### config.mk
export PLATFORM = asap7
export DESIGN_NAME = fix_session_ctrl_flat
export DESIGN_NICKNAME = d
export VERILOG_FILES = /design/src/rtl/fix_session_ctrl_if.sv /design/src/rtl/fix_session_ctrl.sv /design/src/flat_wrapper.sv
export SDC_FILE = /design/constraint.sdc
export NUM_CORES = 1
export LEC_CHECK = 0
export BUFFER_PORTS_ARGS = -buffer_cell BUFx2_ASAP7_75t_R
export CELL_PAD_IN_SITES_DETAIL_PLACEMENT = 0
export CELL_PAD_IN_SITES_GLOBAL_PLACEMENT = 1
export CORE_ASPECT_RATIO = 1.5
export CORE_MARGIN = 0.5
export CORE_UTILIZATION = 30
export CORNER = TC
export CTS_CLUSTER_DIAMETER = 15
export DETAILED_ROUTE_END_ITERATION = 8
export GPL_ROUTABILITY_DRIVEN = 0
export PLACE_DENSITY_LB_ADDON = 0.1
export SLEW_MARGIN = 20
export SYNTH_ARGS = -nofsm -noshare
export SYNTH_HDL_FRONTEND = slang
export SYNTH_SLANG_ARGS = --single-unit
### constraint.sdc
# times in ps, capacitances in fF
create_clock -name clk -period 440 [get_ports clk]
set_input_delay 44 -clock clk [delete_from_list [all_inputs] [get_ports clk]]
set_output_delay 44 -clock clk [all_outputs]
set_load 1 [all_outputs]
### src/rtl/fix_session_ctrl_if.sv
// Command channel from the session scheduler to the downstream connect fifo.
// The fifo drives fifo_ready_i; the scheduler drives the command strobes.
interface fix_session_ctrl_if #(
    parameter int HOST_W = 2
);
    logic              fifo_ready_i;
    logic              connect_req_o;
    logic [HOST_W-1:0] connect_addr_o;
    logic              disconnect_o;
    logic [HOST_W-1:0] disconnect_host_num_o;

    modport master (
        input  fifo_ready_i,
        output connect_req_o,
        output connect_addr_o,
        output disconnect_o,
        output disconnect_host_num_o
    );

    modport slave (
        output fifo_ready_i,
        input  connect_req_o,
        input  connect_addr_o,
        input  disconnect_o,
        input  disconnect_host_num_o
    );
endinterface

### src/rtl/fix_session_ctrl.sv
// Round-robin connect/disconnect scheduler with connect timeout and retry.
// Optional per-host idle disconnect: define HEARTBEAT_TIMEOUT_EN.
module fix_session_ctrl #(
    parameter int HOST_W       = 2,
    parameter int CONN_TIMEOUT = 16,
    parameter int MAX_RETRY    = 2,
    parameter int HB_TIMEOUT   = 64
) (
    input  logic                     clk,
    input  logic                     rst,
    input  logic                     connect_i,
    input  logic [HOST_W-1:0]        connect_to_host_i,
    input  logic                     disconnect_i,
    input  logic [HOST_W-1:0]        disconnect_host_i,
    input  logic                     connected_i,
    input  logic [HOST_W-1:0]        connected_host_addr_i,
    input  logic                     rx_valid_i,
    input  logic [HOST_W-1:0]        rx_host_i,
    fix_session_ctrl_if.master       cmd,
    output logic [(1<<HOST_W)-1:0]   host_connected_o,
    output logic                     connect_fail_o,
    output logic                     hb_expired_o,
    output logic                     busy_o
);
    localparam int NUM_HOSTS = 1 << HOST_W;
    localparam int TMR_W     = $clog2(CONN_TIMEOUT);
    localparam int RTY_W     = $clog2(MAX_RETRY + 2);
    localparam logic [TMR_W-1:0] TMR_LAST = TMR_W'(CONN_TIMEOUT - 1);
    localparam logic [RTY_W-1:0] RTY_MAX  = RTY_W'(MAX_RETRY);

    typedef enum logic [1:0] {
        S_IDLE,
        S_REQ,
        S_WAIT,
        S_DISC
    } state_t;

    state_t                 r_state;
    logic [HOST_W-1:0]      r_target;
    logic [HOST_W-1:0]      r_last;
    logic [TMR_W-1:0]       r_timer;
    logic [RTY_W-1:0]       r_retry;
    logic [NUM_HOSTS-1:0]   r_conn_pend;
    logic [NUM_HOSTS-1:0]   r_disc_pend;
    logic [NUM_HOSTS-1:0]   r_connected;
    logic                   r_fail;

    logic                   r_c_v;
    logic [HOST_W-1:0]      r_c_h;
    logic                   r_d_v;
    logic [HOST_W-1:0]      r_d_h;

    logic                   w_c_set;
    logic                   w_d_set;
    logic                   w_target_busy;
    logic [NUM_HOSTS-1:0]   w_cset;
    logic [NUM_HOSTS-1:0]   w_dset;
    logic [NUM_HOSTS-1:0]   w_hb_set;
    logic                   w_ack;
    logic                   w_tmo;
    logic                   w_disc_hit;
    logic [HOST_W-1:0]      w_disc_sel;
    logic                   w_conn_hit;
    logic [HOST_W-1:0]      w_conn_sel;
    logic [HOST_W-1:0]      w_idx;

    // App strobes are registered first; bitmaps update one cycle later.
    always_ff @(posedge clk or negedge rst) begin
        if (!rst) begin
            r_c_v <= 1'b0;
            r_c_h <= '0;
            r_d_v <= 1'b0;
            r_d_h <= '0;
        end else begin
            r_c_v <= connect_i;
            r_c_h <= connect_to_host_i;
            r_d_v <= disconnect_i;
            r_d_h <= disconnect_host_i;
        end
    end

    assign w_target_busy = (r_state != S_IDLE) && (r_target == r_c_h);
    assign w_c_set = r_c_v && !r_connected[r_c_h] && !r_conn_pend[r_c_h]
                   && !w_target_busy && !(r_d_v && (r_d_h == r_c_h));
    assign w_d_set = r_d_v && r_connected[r_d_h];
    assign w_cset  = w_c_set ? (NUM_HOSTS'(1) << r_c_h) : '0;
    assign w_dset  = (w_d_set ? (NUM_HOSTS'(1) << r_d_h) : '0) | w_hb_set;

    assign w_ack = (r_state == S_WAIT) && connected_i
                 && (connected_host_addr_i == r_target);
    assign w_tmo = (r_state == S_WAIT) && (r_timer == TMR_LAST);

    // Search starts at last_served+1; last_served itself is the final candidate.
    always_comb begin
        w_disc_hit = 1'b0;
        w_disc_sel = r_last;
        w_conn_hit = 1'b0;
        w_conn_sel = r_last;
        w_idx      = r_last;
        for (int i = 1; i <= NUM_HOSTS; i++) begin
            w_idx = r_last + HOST_W'(i);
            if (!w_disc_hit && r_disc_pend[w_idx]) begin
                w_disc_hit = 1'b1;
                w_disc_sel = w_idx;
            end
            if (!w_conn_hit && r_conn_pend[w_idx]) begin
                w_conn_hit = 1'b1;
                w_conn_sel = w_idx;
            end
        end
    end

    always_ff @(posedge clk or negedge rst) begin
        if (!rst) begin
            r_state     <= S_IDLE;
            r_target    <= '0;
            r_last      <= '0;
            r_timer     <= '0;
            r_retry     <= '0;
            r_conn_pend <= '0;
            r_disc_pend <= '0;
            r_connected <= '0;
            r_fail      <= 1'b0;
        end else begin
            r_fail      <= 1'b0;
            r_conn_pend <= r_conn_pend | w_cset;
            r_disc_pend <= r_disc_pend | w_dset;
            unique case (r_state)
                S_IDLE: begin
                    if (w_disc_hit) begin
                        r_state  <= S_DISC;
                        r_target <= w_disc_sel;
                        r_last   <= w_disc_sel;
                    end else if (w_conn_hit) begin
                        r_state  <= S_REQ;
                        r_target <= w_conn_sel;
                        r_last   <= w_conn_sel;
                    end
                end
                S_REQ: begin
                    if (cmd.fifo_ready_i) begin
                        r_state <= S_WAIT;
                        r_timer <= '0;
                    end
                end
                S_WAIT: begin
                    r_timer <= r_timer + 1'b1;
                    // An ack on the expiry cycle still wins.
                    if (w_ack) begin
                        r_connected[r_target] <= 1'b1;
                        r_conn_pend[r_target] <= 1'b0;
                        r_retry               <= '0;
                        r_state               <= S_IDLE;
                    end else if (w_tmo) begin
                        if (r_retry < RTY_MAX) begin
                            r_retry <= r_retry + 1'b1;
                            r_state <= S_REQ;
                        end else begin
                            r_fail                <= 1'b1;
                            r_conn_pend[r_target] <= 1'b0;
                            r_retry               <= '0;
                            r_state               <= S_IDLE;
                        end
                    end
                end
                S_DISC: begin
                    if (cmd.fifo_ready_i) begin
                        r_connected[r_target] <= 1'b0;
                        r_disc_pend[r_target] <= 1'b0;
                        r_state               <= S_IDLE;
                    end
                end
                default: r_state <= S_IDLE;
            endcase
        end
    end

`ifdef HEARTBEAT_TIMEOUT_EN
    localparam int HB_W = $clog2(HB_TIMEOUT);
    localparam logic [HB_W-1:0] HB_LAST = HB_W'(HB_TIMEOUT - 1);
    localparam logic [HB_W-1:0] HB_PRE  = HB_W'(HB_TIMEOUT - 2);

    logic [HB_W-1:0]        r_hb_cnt [NUM_HOSTS];
    logic                   r_hb_exp;
    logic [NUM_HOSTS-1:0]   w_rx_hit;
    logic [NUM_HOSTS-1:0]   w_hb_exp;

    always_comb begin
        w_rx_hit = '0;
        w_hb_exp = '0;
        for (int h = 0; h < NUM_HOSTS; h++) begin
            w_rx_hit[h] = rx_valid_i && (rx_host_i == HOST_W'(h));
            w_hb_exp[h] = r_connected[h] && !w_rx_hit[h]
                        && (r_hb_cnt[h] == HB_PRE);
        end
    end

    // Counter freezes at its last value until the host is disconnected.
    always_ff @(posedge clk or negedge rst) begin
        if (!rst) begin
            for (int h = 0; h < NUM_HOSTS; h++) r_hb_cnt[h] <= '0;
            r_hb_exp <= 1'b0;
        end else begin
            r_hb_exp <= |w_hb_exp;
            for (int h = 0; h < NUM_HOSTS; h++) begin
                if (!r_connected[h]) r_hb_cnt[h] <= '0;
                else if (r_hb_cnt[h] == HB_LAST) r_hb_cnt[h] <= HB_LAST;
                else if (w_rx_hit[h]) r_hb_cnt[h] <= '0;
                else r_hb_cnt[h] <= r_hb_cnt[h] + 1'b1;
            end
        end
    end

    assign w_hb_set     = w_hb_exp;
    assign hb_expired_o = r_hb_exp;
`else
    logic w_unused;
    assign w_unused     = ^{rx_valid_i, rx_host_i};
    assign w_hb_set     = '0;
    assign hb_expired_o = 1'b0;
`endif

    assign cmd.connect_req_o         = (r_state == S_REQ) && cmd.fifo_ready_i;
    assign cmd.connect_addr_o        = r_target;
    assign cmd.disconnect_o          = (r_state == S_DISC) && cmd.fifo_ready_i;
    assign cmd.disconnect_host_num_o = r_target;
    assign host_connected_o          = r_connected;
    assign connect_fail_o            = r_fail;
    assign busy_o = (r_state != S_IDLE) || (|r_conn_pend) || (|r_disc_pend);

endmodule
### src/flat_wrapper.sv
// flat-port wrapper written by rule: the top's interface ports become plain ports
module fix_session_ctrl_flat 
#(
    parameter int HOST_W       = 2,
    parameter int CONN_TIMEOUT = 16,
    parameter int MAX_RETRY    = 2,
    parameter int HB_TIMEOUT   = 64
)
  (clk, rst, connect_i, connect_to_host_i, disconnect_i, disconnect_host_i, connected_i, connected_host_addr_i, rx_valid_i, rx_host_i, host_connected_o, connect_fail_o, hb_expired_o, busy_o, cmd_fifo_ready_i, cmd_connect_req_o, cmd_connect_addr_o, cmd_disconnect_o, cmd_disconnect_host_num_o);
  fix_session_ctrl_if #(.HOST_W(HOST_W)) cmd_i ();
  input  logic clk;
  input  logic rst;
  input  logic connect_i;
  input  logic [HOST_W-1:0] connect_to_host_i;
  input  logic disconnect_i;
  input  logic [HOST_W-1:0] disconnect_host_i;
  input  logic connected_i;
  input  logic [HOST_W-1:0] connected_host_addr_i;
  input  logic rx_valid_i;
  input  logic [HOST_W-1:0] rx_host_i;
  output logic [(1<<HOST_W)-1:0] host_connected_o;
  output logic connect_fail_o;
  output logic hb_expired_o;
  output logic busy_o;
  input wire logic [$bits(cmd_i.fifo_ready_i)-1:0] cmd_fifo_ready_i;
  output wire logic [$bits(cmd_i.connect_req_o)-1:0] cmd_connect_req_o;
  output wire logic [$bits(cmd_i.connect_addr_o)-1:0] cmd_connect_addr_o;
  output wire logic [$bits(cmd_i.disconnect_o)-1:0] cmd_disconnect_o;
  output wire logic [$bits(cmd_i.disconnect_host_num_o)-1:0] cmd_disconnect_host_num_o;
  assign cmd_i.fifo_ready_i = cmd_fifo_ready_i;
  assign cmd_connect_req_o = cmd_i.connect_req_o;
  assign cmd_connect_addr_o = cmd_i.connect_addr_o;
  assign cmd_disconnect_o = cmd_i.disconnect_o;
  assign cmd_disconnect_host_num_o = cmd_i.disconnect_host_num_o;
  fix_session_ctrl #(.HOST_W(HOST_W), .CONN_TIMEOUT(CONN_TIMEOUT), .MAX_RETRY(MAX_RETRY), .HB_TIMEOUT(HB_TIMEOUT)) u_core (.clk(clk), .rst(rst), .connect_i(connect_i), .connect_to_host_i(connect_to_host_i), .disconnect_i(disconnect_i), .disconnect_host_i(disconnect_host_i), .connected_i(connected_i), .connected_host_addr_i(connected_host_addr_i), .rx_valid_i(rx_valid_i), .rx_host_i(rx_host_i), .cmd(cmd_i), .host_connected_o(host_connected_o), .connect_fail_o(connect_fail_o), .hb_expired_o(hb_expired_o), .busy_o(busy_o));
endmodule
### asap7_excerpts/config.mk
# From asap7/config.mk (excerpt)
# A value set with ?= is a default, which the design's own settings replace.
export DONT_USE_CELLS          = *x1p*_ASAP7* *xp*_ASAP7*
export DONT_USE_CELLS          += SDF* ICG*
export IO_PLACER_H             ?= M4
export IO_PLACER_V             ?= M5
export MIN_ROUTING_LAYER       ?= M2
export MIN_CLK_ROUTING_LAYER   ?= M4
export MAX_ROUTING_LAYER       ?= M7
### asap7_excerpts/tech.lef
# From asap7/lef/asap7_tech_1x_201209.lef (excerpt)
LAYER M2
  TYPE ROUTING ;
  DIRECTION HORIZONTAL ;
  WIDTH 0.018 ;
  PITCH 0.045 0.036 ;
END M2
LAYER M3
  TYPE ROUTING ;
  DIRECTION VERTICAL ;
  PITCH 0.036 ;
  WIDTH 0.018 ;
END M3
LAYER M4
  TYPE ROUTING ;
  DIRECTION HORIZONTAL ;
  PITCH 0.048 ;
  WIDTH 0.024 ;
END M4
LAYER M5
  TYPE ROUTING ;
  DIRECTION VERTICAL ;
  PITCH 0.048 ;
  WIDTH 0.024 ;
END M5
LAYER M6
  TYPE ROUTING ;
  DIRECTION HORIZONTAL ;
  PITCH 0.064 ;
  WIDTH 0.032 ;
END M6
LAYER M7
  TYPE ROUTING ;
  DIRECTION VERTICAL ;
  PITCH 0.064 ;
  WIDTH 0.032 ;
  TYPE ROUTING ;
  DIRECTION VERTICAL ;
END M7
# From asap7/lef/asap7sc7p5t_28_R_1x_220121a.lef (excerpt)
SITE asap7sc7p5t
  CLASS CORE ;
  SIZE 0.054 BY 0.270 ;
END asap7sc7p5t
### asap7_excerpts/setRC.tcl
# From asap7/setRC.tcl (excerpt)
# Resistance in kohm and capacitance in fF, per um of wire. Final timing uses extracted values instead.
set_layer_rc -layer M2 -resistance 4.62311E-02 -capacitance 1.84542E-01
set_layer_rc -layer M3 -resistance 3.63251E-02 -capacitance 1.53955E-01
set_layer_rc -layer M4 -resistance 2.03083E-02 -capacitance 1.89434E-01
set_layer_rc -layer M5 -resistance 1.93005E-02 -capacitance 1.71593E-01
set_layer_rc -layer M6 -resistance 1.18619E-02 -capacitance 1.76146E-01
set_layer_rc -layer M7 -resistance 1.25311E-02 -capacitance 1.47030E-01
set_wire_rc -signal -resistance 3.23151E-02 -capacitance 1.73323E-01
set_wire_rc -clock -resistance 5.13971E-02 -capacitance 1.44549E-01
### asap7_excerpts/cells.lib
/* Parts of the Liberty data used for synthesis and timing (excerpt, values as in the source).
   Cells: for some kinds of gate, the type with the most total area after synthesis of the first
   run. It also covers part of the worst setup path after layout of the first run. Delay tables are
   given for some arcs of that path. The other tables are samples, cut to their first index points.
   Units and nominal conditions, the same in each file, are given once. Other cells, attributes and
   tables are omitted. */
/* asap7/lib/NLDM/asap7sc7p5t_AO_RVT_TT_nldm_211120.lib.gz */
library (asap7sc7p5t_AO_RVT_TT_nldm_211120) {
  delay_model : table_lookup;
  capacitive_load_unit (1,ff);
  leakage_power_unit : "1pW";
  time_unit : "1ps";
  voltage_unit : "1V";
  nom_temperature : 25;
  nom_voltage : 0.7;
  operating_conditions (PVT_0P7V_25C) {
    process : 1;
    temperature : 25;
    voltage : 0.7;
  }
  power_lut_template (power_template_7x7_x1) {
    variable_1 : input_transition_time;
    variable_2 : total_output_net_capacitance;
  }
  cell (AOI21x1_ASAP7_75t_R) {
    area : 0.11664;
    leakage_power () {
      value : 126.959;
    }
    pin (Y) {
      direction : output;
      function : "(!A1 * !B) + (!A2 * !B)";
      max_capacitance : 23.04;
      internal_power () {
        related_pin : "B";
        when : "(!A1 * !A2)";
        rise_power (power_template_7x7_x1) {
          index_1 ("5, 10");
          index_2 ("0.36, 0.72, 1.44");
          values ( \
            "0.253657, 0.257604, 0.26242", \
            "0.247912, 0.252821, 0.257262" \
          );
        }
      }
    }
    pin (A1) {
      direction : input;
      capacitance : 1.11252;
    }
    pin (A2) {
      direction : input;
      capacitance : 0.963289;
    }
    pin (B) {
      direction : input;
      capacitance : 1.13437;
    }
  }
}
/* asap7/lib/NLDM/asap7sc7p5t_INVBUF_RVT_TT_nldm_220122.lib.gz */
library (asap7sc7p5t_INVBUF_RVT_TT_nldm_211120) {
  lu_table_template (delay_template_7x7_x1) {
    variable_1 : input_net_transition;
    variable_2 : total_output_net_capacitance;
  }
  cell (BUFx2_ASAP7_75t_R) {
    area : 0.0729;
    pin (Y) {
      direction : output;
      function : "A";
      max_capacitance : 92.16;
      timing () {
        related_pin : "A";
        timing_sense : positive_unate;
        timing_type : combinational;
        cell_fall (delay_template_7x7_x1) {
          index_1 ("5, 10, 20, 40, 80, 160, 320");
          index_2 ("1.44, 2.88, 5.76, 11.52, 23.04, 46.08, 92.16");
          values ( \
            "18.469, 21.5177, 26.7805, 36.4587, 55.2937, 92.8053, 167.651", \
            "20.1543, 23.2247, 28.4881, 38.1668, 57.0363, 94.5265, 169.396", \
            "23.8343, 26.8191, 32.0155, 41.7962, 60.6564, 98.2173, 173.081", \
            "30.2713, 33.4216, 38.7057, 48.4234, 67.1997, 104.667, 179.54", \
            "39.1506, 42.5447, 48.1008, 57.9234, 76.8625, 114.324, 189.127", \
            "51.4428, 55.2048, 61.1634, 71.2342, 90.1515, 127.804, 202.553", \
            "67.8243, 72.1925, 78.8022, 89.4095, 108.375, 145.638, 220.33" \
          );
        }
      }
    }
    pin (A) {
      direction : input;
      capacitance : 0.534279;
    }
  }
}
/* asap7/lib/NLDM/asap7sc7p5t_SEQ_RVT_TT_nldm_220123.lib */
library (asap7sc7p5t_SEQ_RVT_TT_nldm_220123) {
  lu_table_template (delay_template_7x7) {
    variable_1 : input_net_transition;
    variable_2 : total_output_net_capacitance;
  }
  power_lut_template (passive_power_template_7x1) {
    variable_1 : input_transition_time;
  }
  cell (DFFASRHQNx1_ASAP7_75t_R) {
    area : 0.37908;
    leakage_power () {
      value : 288.555;
    }
    pin (QN) {
      direction : output;
      function : "IQN";
      max_capacitance : 46.08;
      timing () {
        related_pin : "CLK";
        timing_sense : non_unate;
        timing_type : rising_edge;
        cell_fall (delay_template_7x7) {
          index_1 ("5, 10, 20, 40, 80, 160, 320");
          index_2 ("0.72, 1.44, 2.88, 5.76, 11.52, 23.04, 46.08");
          values ( \
            "52.3163, 58.133, 67.2161, 80.6453, 102.26, 141.037, 216.121", \
            "54.0278, 59.8579, 68.9454, 82.3745, 103.994, 142.767, 217.848", \
            "57.3852, 63.2169, 72.3062, 85.7377, 107.359, 146.133, 221.215", \
            "63.0432, 68.8819, 77.9739, 91.4094, 113.046, 151.79, 226.828", \
            "71.2421, 77.1001, 86.1947, 99.6339, 121.274, 160.028, 235.072", \
            "82.509, 88.3227, 97.4044, 110.844, 132.466, 171.227, 246.26", \
            "97.6352, 103.419, 112.47, 125.896, 147.549, 186.348, 261.403" \
          );
        }
      }
    }
    pin (CLK) {
      direction : input;
      capacitance : 0.462899;
      internal_power () {
        when : "(!D * !RESETN * !SETN * !QN)";
        rise_power (passive_power_template_7x1) {
          index_1 ("5, 10");
          values ( \
            "0.267014, 0.264108" \
          );
        }
      }
    }
    pin (D) {
      direction : input;
      capacitance : 0.561679;
    }
    pin (RESETN) {
      direction : input;
      capacitance : 0.73979;
    }
    pin (SETN) {
      direction : input;
      capacitance : 1.07945;
    }
    ff (IQN,IQNN) {
      clear : "!SETN";
      clocked_on : "CLK";
      next_state : "!D";
      preset : "!RESETN";
    }
  }
}
/* asap7/lib/NLDM/asap7sc7p5t_SIMPLE_RVT_TT_nldm_211120.lib.gz */
library (asap7sc7p5t_SIMPLE_RVT_TT_nldm_211120) {
  lu_table_template (delay_template_7x7_x1) {
    variable_1 : input_net_transition;
    variable_2 : total_output_net_capacitance;
  }
  cell (OR2x6_ASAP7_75t_R) {
    area : 0.17496;
    pin (Y) {
      direction : output;
      function : "(A) + (B)";
      max_capacitance : 184.32;
      timing () {
        related_pin : "B";
        timing_sense : positive_unate;
        timing_type : combinational;
        cell_fall (delay_template_7x7_x1) {
          index_1 ("5, 10, 20, 40, 80, 160, 320");
          index_2 ("2.88, 5.76, 11.52, 23.04, 46.08, 92.16, 184.32");
          values ( \
            "25.7207, 28.5642, 33.1262, 40.7095, 54.1304, 79.7358, 130.35", \
            "27.1127, 29.956, 34.509, 42.0964, 55.5647, 81.1619, 131.799", \
            "29.7347, 32.5773, 37.1415, 44.7348, 58.2069, 83.8319, 134.438", \
            "34.6605, 37.5154, 42.0863, 49.6706, 63.1734, 88.7383, 139.341", \
            "42.1587, 45.1742, 49.9388, 57.7295, 71.3985, 97.0131, 147.596", \
            "52.8095, 56.0374, 61.0964, 69.2232, 83.1168, 108.97, 159.528", \
            "67.5102, 71.0543, 76.633, 85.251, 99.5006, 125.454, 176.113" \
          );
        }
      }
    }
    pin (A) {
      direction : input;
      capacitance : 1.01676;
    }
    pin (B) {
      direction : input;
      capacitance : 1.00292;
    }
  }
  cell (OR3x1_ASAP7_75t_R) {
    area : 0.08748;
    leakage_power () {
      value : 98.7865;
    }
    pin (Y) {
      direction : output;
      function : "(A) + (B) + (C)";
      max_capacitance : 46.08;
    }
    pin (A) {
      direction : input;
      capacitance : 0.591509;
    }
    pin (B) {
      direction : input;
      capacitance : 0.553062;
    }
    pin (C) {
      direction : input;
      capacitance : 0.553348;
    }
  }
}
The excerpt's cells in the synthesized netlist of the first run:

Instances and area
* DFFASRHQNx1: count 29, area 10.993 sq um
* AOI21x1: count 11, area 1.283 sq um
* OR3x1: count 14, area 1.225 sq um
* BUFx2: count 11, area 0.802 sq um
* OR2x6: count 1, area 0.175 sq um
* types not in the excerpt (35): count 156, area 15.542 sq um
* total: count 222, area 30.020 sq um

Slew, load and delay along the final worst setup path of the first run:

Loads are pin plus wire capacitance. Wire resistance can move a delay away from a plain table lookup.

* kind: reg-to-output
* launch clock arrival: 54.9 ps

Arcs
* DFFASRHQNx1: arc CLK to QN, edges rise to fall, wire delay to the input 0.0 ps, input transition 20.7 ps, output load 12.57 fF, arc delay 109.0 ps
* INVx5: arc A to Y, edges fall to rise, wire delay to the input 4.4 ps, input transition 106.5 ps, output load 12.55 fF, arc delay 38.9 ps
* AND5x1: arc C to Y, edges rise to rise, wire delay to the input 2.4 ps, input transition 50.5 ps, output load 1.05 fF, arc delay 48.0 ps
* AOI211x1: arc C to Y, edges rise to fall, wire delay to the input 0.1 ps, input transition 20.1 ps, output load 1.84 fF, arc delay 16.4 ps
* OR3x2: arc A to Y, edges fall to fall, wire delay to the input 0.4 ps, input transition 34.1 ps, output load 3.78 fF, arc delay 46.8 ps
* OR2x6: arc B to Y, edges fall to fall, wire delay to the input 0.3 ps, input transition 23.3 ps, output load 1.40 fF, arc delay 29.1 ps
* BUFx2: arc A to Y, edges fall to fall, wire delay to the input 0.2 ps, input transition 9.7 ps, output load 1.11 fF, arc delay 19.3 ps

* arrival time: 370.3 ps
* data required time: 396.0 ps
* path slack: 25.7 ps

==> impl_metrics.yaml, run 1 <==
outcome:
  status: "complete, no violations"
cts:
  cts_tree: "done"
  numCtsBuffers: 5
  post-cts-setup-buffer-count: 0
  clk_pin_slew_ps: 21
  clk-insertion-delay-late_ps: 55
  cts_max_path_buffers: 2
  cts_sinks: 29
  cts.htree.levels: 2
  cts-root-buf: "BUFx4"
layout:
  regArea_um2: 11.0
  syn_to_final_growth_pct: 16.0
  drive_gt1_share_pct: 33.5
  fillers: 551
  finalNetCount: 283
  antennaDiodeCount: 0
  multiInputGateArea_um2: 15.5
  instances_no_fill: 359
  stdcell_area_um2: 34.8
power:
  power.leakage_nw: 23.2
  max-vdd-ir-drop_mv: 2.49
  p_per_area_nw_per_um2: 13200
  power_mw: 0.460
global_route:
  grt_max_degree: 30
  grt_pass1_vias: 2029
  grt.overflow.total: 0
  grt_usage_pct: 6.82
  grt_pass1_wl_um: 1020
setup_path:
  cp_top_family: "simple AND/OR/NAND/NOR gates"
  critPathKind: "register to primary output"
  cp-start-kind: "register"
  cp_max_fo: 17
  cp_num_buf_inv: 2
  cp-end-kind: "primary output"
  required_ps: 396
  worstPathArrival_ps: 370
  path_cells: "INVx5 -> AND5x1 -> AOI211x1 -> OR3x2 -> OR2x6 -> BUFx2"
  max_stage_delay_ps: 109
  crit_slowest_cell: "DFFASRHQNx1"
drt:
  first_iter_violations: 20
  firstDrtPassIters: 3
  drc_errors: 0
  wl_per_cell_um: 1.76
  antenna_left: 0
  num_vias: 2085
  postRouteWirelength_um: 632
  vias_per_cell: 5.81
floorplan:
  placementRows: 45
  initial_core_util_pct: 30.5
  pin_count: 28
  die_x_um: 9.17
  die_h_um: 13.3
  die_area_um2: 121
  core-area_um2: 98.4
sta:
  setup_viol: 0
  slew_headroom_pct: 59.3
  tightest_slew_ps: 130
  finalHoldViolCount: 0
  final.setup.tns_ps: 0
  setup_ws_ps: 25.7
  fin_worst_skew_ps: 3.05
  max_freq_ghz: 2.41
  fin_crit_sh_pct: 94.2
  rsz0062_at_grt: "false"
  slew_violations: 0
  fin_crit_ps: 414
place:
  pre_cts_slack_ps: 77.4
  portBuffers: 23
  post_dp_cell_area_um2: 33.5
  dp.cells: 345
  dp_hpwl_um: 467
synthesis:
  synth_most_common_cell: "DFFASRHQNx1"
  synth.cell_area_um2: 30.0
  ys_seq_area_share_pct: 36.6
  synth_area_leaders: "DFFASRHQNx1 37%, AOI21x1 4.3%, OR3x1 4.1%, AO21x1 3.8%, AND2x2 3.5%"
  syn_inst: 222
  syn_avg_cell_area_um2: 0.135
  synth_cell_types: 40
  synthTopCellsByCount: "29 x DFFASRHQNx1, 23 x INVx1, 14 x OR3x1, 13 x AO21x1, 12 x AND2x2"
  yosys_register_bits: 29
  synthArstFlopShare_pct: 100
  yosysTopAreaCell: "DFFASRHQNx1"
  synth_top_area_share_pct: 36.6
  synth_ff_type: "DFFASRHQNx1"
  ys.warnings.count: 1
min_path:
  hold_class: "primary input to register"
run:
  cap_violations: 0
==> cell usage in the layout (no fill, tap or decap), types with 2 or more instances in the layout <==
cell	Yosys	layout
AND3x1	11	11
OAI21x1	5	5
OA211x2	9	9
AND4x1	2	2
INVx1	23	23
DFFASRHQNx1	29	29
AO21x1	13	13
OR2x2	7	7
XNOR2x1	2	2
OR3x1	14	14
NAND2x1	11	11
AOI21x1	11	11
TIEHIx1	1	29
BUFx2	11	29
BUFx4	0	5
XNOR2x2	5	5
OA222x2	2	2
NOR2x1	9	9
AOI22x1	2	2
OR4x1	6	6
AND2x2	12	12
OA21x2	8	8
AO221x1	2	2
AND5x1	4	4
==> per-stage QoR <==
stage	utilization, %	hold slack (ps)
floorplan	-	22.8
global placement	34.1	49.4
detailed placement	34.1	49.5
CTS	35.4	3.26
global route	35.4	1.90
finish	35.4	4.99
==> layer usage <==
metal	wire length, µm	global-route usage (%)
M7	0	0
M6	0	0
M5	17	2.36
M4	18	1.52
M3	346	14.9
M2	249	14.1
==> worst paths after layout <==
kind	from	end	slack (ps)	cells after the start
max in group asynchronous	rst	u_core.r_conn_pend[0]	402	1
worst max register to register	u_core.cmd.connect_addr_o[0]	u_core.cmd.connect_addr_o[0]	79	7
min in group asynchronous	rst	u_core.r_timer[2]	7	1
worst min-delay path	connect_i	u_core.r_c_v	5	2
worst min register to register	u_core.host_connected_o[2]	u_core.host_connected_o[2]	63	1
worst max-delay path	u_core.cmd.connect_addr_o[0]	busy_o	26	6
==> cells by family (layout without fill, tap and decap cells) <==
| logic type | Yosys count | in the layout | synth area share, % |
|---|---|---|---|
| flops | 29 | 29 | 36.6 |
| simple gates | 81 | 81 | 25.4 |
| compound gates | 58 | 58 | 22.5 |
| other cells | 2 | 30 | 0.291 |
| buf+inv | 45 | 64 | 11.3 |
| xor+xnor | 7 | 7 | 3.84 |
==> timing repair <==
| item | in CTS | in global routing |
|---|---|---|
| resized for setup | 0 | 0 |
| hold endpoints to repair | 6 | 0 |
| hold buffers | 6 | 0 |
| setup endpoints to repair | 0 | 0 |
==> registers in the layout (all words and copies together), names as in the netlist <==
| name | count |
|---|---|
| u_core.r_state | 2 |
| u_core.r_retry | 2 |
| u_core.host_connected_o | 4 |
| u_core.r_d_v | 1 |
| u_core.connect_fail_o | 1 |
| u_core.r_c_h | 2 |
| u_core.r_conn_pend | 4 |
| u_core.r_d_h | 2 |
| u_core.cmd.connect_addr_o | 2 |
| u_core.r_disc_pend | 4 |
| u_core.r_timer | 4 |
| u_core.r_c_v | 1 |
==> final cells by class <==
type                       count  share of cell area (%)
tap                           90                    7.53
tie                           30                    3.77
timing repair buffer          31                    6.74
clock buffer                   6                    1.97
multi-input combinational    146                    44.6
sequential                    29                    31.6
inverter                      25                    3.35
clock inverter                 2                   0.460
==> where the power goes <==
part / switching (mW) / internal (mW)
combinational: 0.116 / 0.124
sequential: 0.0533 / 0.107
clock: 0.0298 / 0.0300
total: 0.199 / 0.261
Power figures use the tool's default switching activity.
==> run 2: changes to the inputs <==
Settings changed: CAP_MARGIN set to 25, MAX_ROUTING_LAYER set to M5.
==> impl_metrics.yaml, run 2 (synthesis results as in run 1) <==
power:
  power.leakage_nw: 23.2
  power_mw: 0.460
  p_per_area_nw_per_um2: 13200
  max-vdd-ir-drop_mv: 2.09
run:
  cap_violations: 0
global_route:
  grt.overflow.total: 0
  grt_pass1_wl_um: 1040
  grt_pass1_vias: 2055
  grt_max_degree: 30
  grt_usage_pct: 8.99
sta:
  holdWs_ps: 4.88
  final.setup.tns_ps: 0
  rsz0062_at_grt: "false"
  max_freq_ghz: 2.41
  fin_worst_skew_ps: 2.86
  tightest_slew_ps: 129
  finalHoldViolCount: 0
  setup_ws_ps: 24.6
  fin_crit_ps: 415
  fin_crit_sh_pct: 94.4
  setup_viol: 0
  slew_headroom_pct: 59.7
  slew_violations: 0
layout:
  final_cell_mix: "29 x BUFx2, 29 x DFFASRHQNx1, 29 x TIEHIx1"
  drive_gt1_share_pct: 33.5
  fillers: 526
  syn_to_final_growth_pct: 16.0
  antennaDiodeCount: 0
  multiInputGateArea_um2: 15.5
  finalNetCount: 283
  regArea_um2: 11.0
floorplan:
  placementRows: 45
  pin_count: 28
  die_x_um: 9.17
  die_area_um2: 121
  initial_core_util_pct: 30.5
  die_h_um: 13.3
  core-area_um2: 98.4
setup_path:
  cp_max_fo: 17
  cp-end-kind: "primary output"
  ff2ff_path_depth: 7
  required_ps: 396
  worstPathArrival_ps: 371
  cp-start-kind: "register"
  critPathKind: "register to primary output"
cts:
  holdBufCountCts: 6
  clk_pin_slew_ps: 21
  clk-insertion-delay-late_ps: 55
  cts_tree: "done"
  cts.htree.levels: 2
  post-cts-setup-buffer-count: 0
  cts_max_path_buffers: 2
  cts-root-buf: "BUFx4"
  cts_resized: 0
  cts_sinks: 29
  numCtsBuffers: 5
place:
  pre_cts_slack_ps: 77.1
  portBuffers: 23
  dp_hpwl_um: 469
outcome:
  status: "complete, no violations"
drt:
  drc_errors: 0
  num_vias: 2099
  vias_per_cell: 5.85
  wl_per_cell_um: 1.77
  postRouteWirelength_um: 636
  firstDrtPassIters: 3
  antenna_left: 0
  first_iter_violations: 62
min_path:
  hold_class: "primary input to register"
  hold_depth: 2
run 2: layout make-up:
| type | instances | area share (%) |
|---|---|---|
| clock inverters | 2 | 0.460 |
| inverters | 25 | 3.35 |
| tie cells | 30 | 3.77 |
| clock buffers | 6 | 1.97 |
| flip-flops and latches | 29 | 31.6 |
| multi-input cells | 146 | 44.6 |
| repair buffers | 31 | 6.74 |
| well taps | 90 | 7.53 |
run 2: final timing paths:
| kind | start | to | slack [ps] |
|---|---|---|---|
| min | disconnect_host_i[1] | u_core.r_d_h[1] | 5 |
| min in group asynchronous | rst | u_core.r_timer[2] | 7 |
| max | u_core.cmd.connect_addr_o[0] | busy_o | 25 |
| max in group asynchronous | rst | u_core.r_conn_pend[1] | 403 |
| max reg2reg | u_core.cmd.connect_addr_o[0] | u_core.cmd.connect_addr_o[0] | 77 |
| min reg2reg | u_core.host_connected_o[2] | u_core.host_connected_o[2] | 63 |
run 2: stage by stage:
stage / std cells / cell area, µm² / util, %
2_1_floorplan: 250 / 31.2 / -
3_3_place_gp: 345 / 33.5 / 34.1
3_5_place_dp: 345 / 33.5 / 34.1
4_1_cts: 359 / 34.8 / 35.4
5_1_grt: 359 / 34.8 / 35.4
6_report: 359 / 34.8 / 35.4
run 2: worst max-delay path, stage by stage (launching register included):
cell and delay (ps):
DFFASRHQNx1 111, INVx5 40, AND5x1 48, AOI211x1 17, OR3x2 48, OR2x6 29, BUFx2 19
run 2: metal layers:
metal,wire length (µm),vias to the layer above,GRT usage [%]
M1,-,823,-
M3,348,53,15.1
M7,0,-,-
M2,251,1200,14.4
M6,0,0,-
M4,15,23,1.46
M5,20,0,2.56
run 2: power by group:
| group | switching [mW] | internal, mW |
|---|---|---|
| Clock | 0.0297 | 0.0300 |
| Combinational | 0.116 | 0.124 |
| Sequential | 0.0534 | 0.107 |
| Total | 0.199 | 0.261 |
==> run 3: changes to the inputs <==
Settings changed: HOLD_SLACK_MARGIN set to 6.0, SETUP_SLACK_MARGIN set to 10.0.
==> impl_metrics.yaml, run 3 (synthesis results as in run 1) <==
drt:
  antenna_left: 0
  wl_per_cell_um: 1.75
  num_vias: 2109
  first_iter_violations: 75
  vias_per_cell: 5.78
  postRouteWirelength_um: 638
  drc_errors: 0
  firstDrtPassIters: 2
floorplan:
  core-area_um2: 98.4
  die_h_um: 13.3
  die_x_um: 9.17
  placementRows: 45
  die_area_um2: 121
  initial_core_util_pct: 30.5
  pin_count: 28
cts:
  post-cts-setup-buffer-count: 0
  cts_resized: 0
  cts_tree: "done"
  cts_max_path_buffers: 2
  cts_sinks: 29
  clk_pin_slew_ps: 21
  cts.htree.levels: 2
  numCtsBuffers: 5
  clk-insertion-delay-late_ps: 55
  cts-root-buf: "BUFx4"
setup_path:
  cp_top_family: "simple AND/OR/NAND/NOR gates"
  worst-path-stages: 6
  cp_max_fo: 17
  worstPathArrival_ps: 374
  max_stage_delay_ps: 111
  required_ps: 396
  cp_num_buf_inv: 2
  ff2ff_path_depth: 7
  cp-end-kind: "primary output"
  crit_slowest_cell: "DFFASRHQNx1"
  path_cells: "INVx5 -> AND5x1 -> AOI211x1 -> OR3x2 -> OR2x6 -> BUFx2"
  cp-start-kind: "register"
  critPathKind: "register to primary output"
global_route:
  grt_usage_pct: 9.03
  grt_max_degree: 30
  grt_pass1_vias: 2086
  grt.overflow.total: 0
  grt_pass1_wl_um: 1050
sta:
  setup_ws_ps: 21.9
  slew_violations: 0
  finalHoldViolCount: 0
  rsz0062_at_grt: "false"
  final.setup.tns_ps: 0
  fin_crit_sh_pct: 95.0
  fin_crit_ps: 418
  holdWs_ps: 6.68
  fin_worst_skew_ps: 2.89
  setup_viol: 0
  slew_headroom_pct: 58.3
  tightest_slew_ps: 133
  max_freq_ghz: 2.39
layout:
  final_common_cell: "BUFx2"
  final_cell_mix: "35 x BUFx2, 29 x DFFASRHQNx1, 29 x TIEHIx1"
  antennaDiodeCount: 0
  instances_no_fill: 365
  drive_gt1_share_pct: 34.9
  finalNetCount: 289
  syn_to_final_growth_pct: 17.5
place:
  dp_hpwl_um: 469
  portBuffers: 23
  pre_cts_slack_ps: 77.1
  dp.cells: 345
run:
  cap_violations: 0
power:
  max-vdd-ir-drop_mv: 2.11
  p_per_area_nw_per_um2: 13100
  power.leakage_nw: 23.6
min_path:
  hold_class: "primary input to asynchronous set/reset pin"
outcome:
  status: "complete, no violations"
==> run 3: cell count changes in the layout (fill, tap and decap cells not counted), sizes merged <==
cell	change
BUF	+6
==> run 3: path summary, 6_finish.rpt <==
check                                              from                            to  slack [ps]
max                        u_core.cmd.connect_addr_o[0]                        busy_o          22
min                                                 rst             u_core.r_timer[2]           7
max reg2reg                u_core.cmd.connect_addr_o[0]  u_core.cmd.connect_addr_o[0]          75
min reg2reg                  u_core.host_connected_o[2]    u_core.host_connected_o[2]          64
max in group asynchronous                           rst         u_core.r_conn_pend[1]         403
min in group clk                              connect_i                  u_core.r_c_v          22
==> run 3: area by class of cell <==
| class | instances | area [µm²] |
|---|---|---|
| Clock inverter | 2 | 0.160 |
| Fill cell | 527 | 63.1 |
| Tap cell | 90 | 2.62 |
| Timing Repair Buffer | 37 | 2.78 |
| Multi-Input combinational cell | 146 | 15.5 |
| Tie cell | 30 | 1.31 |
| Inverter | 25 | 1.17 |
| Sequential cell | 29 | 11.0 |
| Clock buffer | 6 | 0.685 |
==> run 3: where the power goes <==
part           switching [mW]  leakage, nW  internal (mW)
combinational           0.116         17.6          0.125
sequential             0.0539         5.03          0.107
clock                  0.0299         1.01         0.0300
==> run 3: worst reg2reg max path, stage by stage (launching register included) <==
cell and delay (ps):
DFFASRHQNx1 111, BUFx3 56, AND2x2 33, AND4x1 24
AOI21x1 13, AO221x1 38, AND5x1 48, XNOR2x1 24
==> run 3: metal layers <==
layer  global-route usage, %  vias to the layer above  wire length [µm]
M7                         -                        -                 0
M6                         -                        0                 0
M5                      2.53                        0                19
M4                      1.46                       23                17
M3                      15.2                       56               348
M2                      14.4                     1195               252
M1                         -                      835                 -
==> run 3: timing repair <==
item                       4_1_cts  5_1_grt
hold buffers                    12        0
hold endpoints to repair         6        0
setup endpoints to repair        0        0
==> run 3: stage by stage <==
stage,power [mW],utilization (%),cell area [µm²]
floorplan,0.390,-,31.2
global placement,0.404,34.1,33.5
detailed placement,0.404,34.1,33.5
CTS,0.467,35.8,35.3
global route,0.485,35.8,35.3
finish,0.462,35.8,35.3
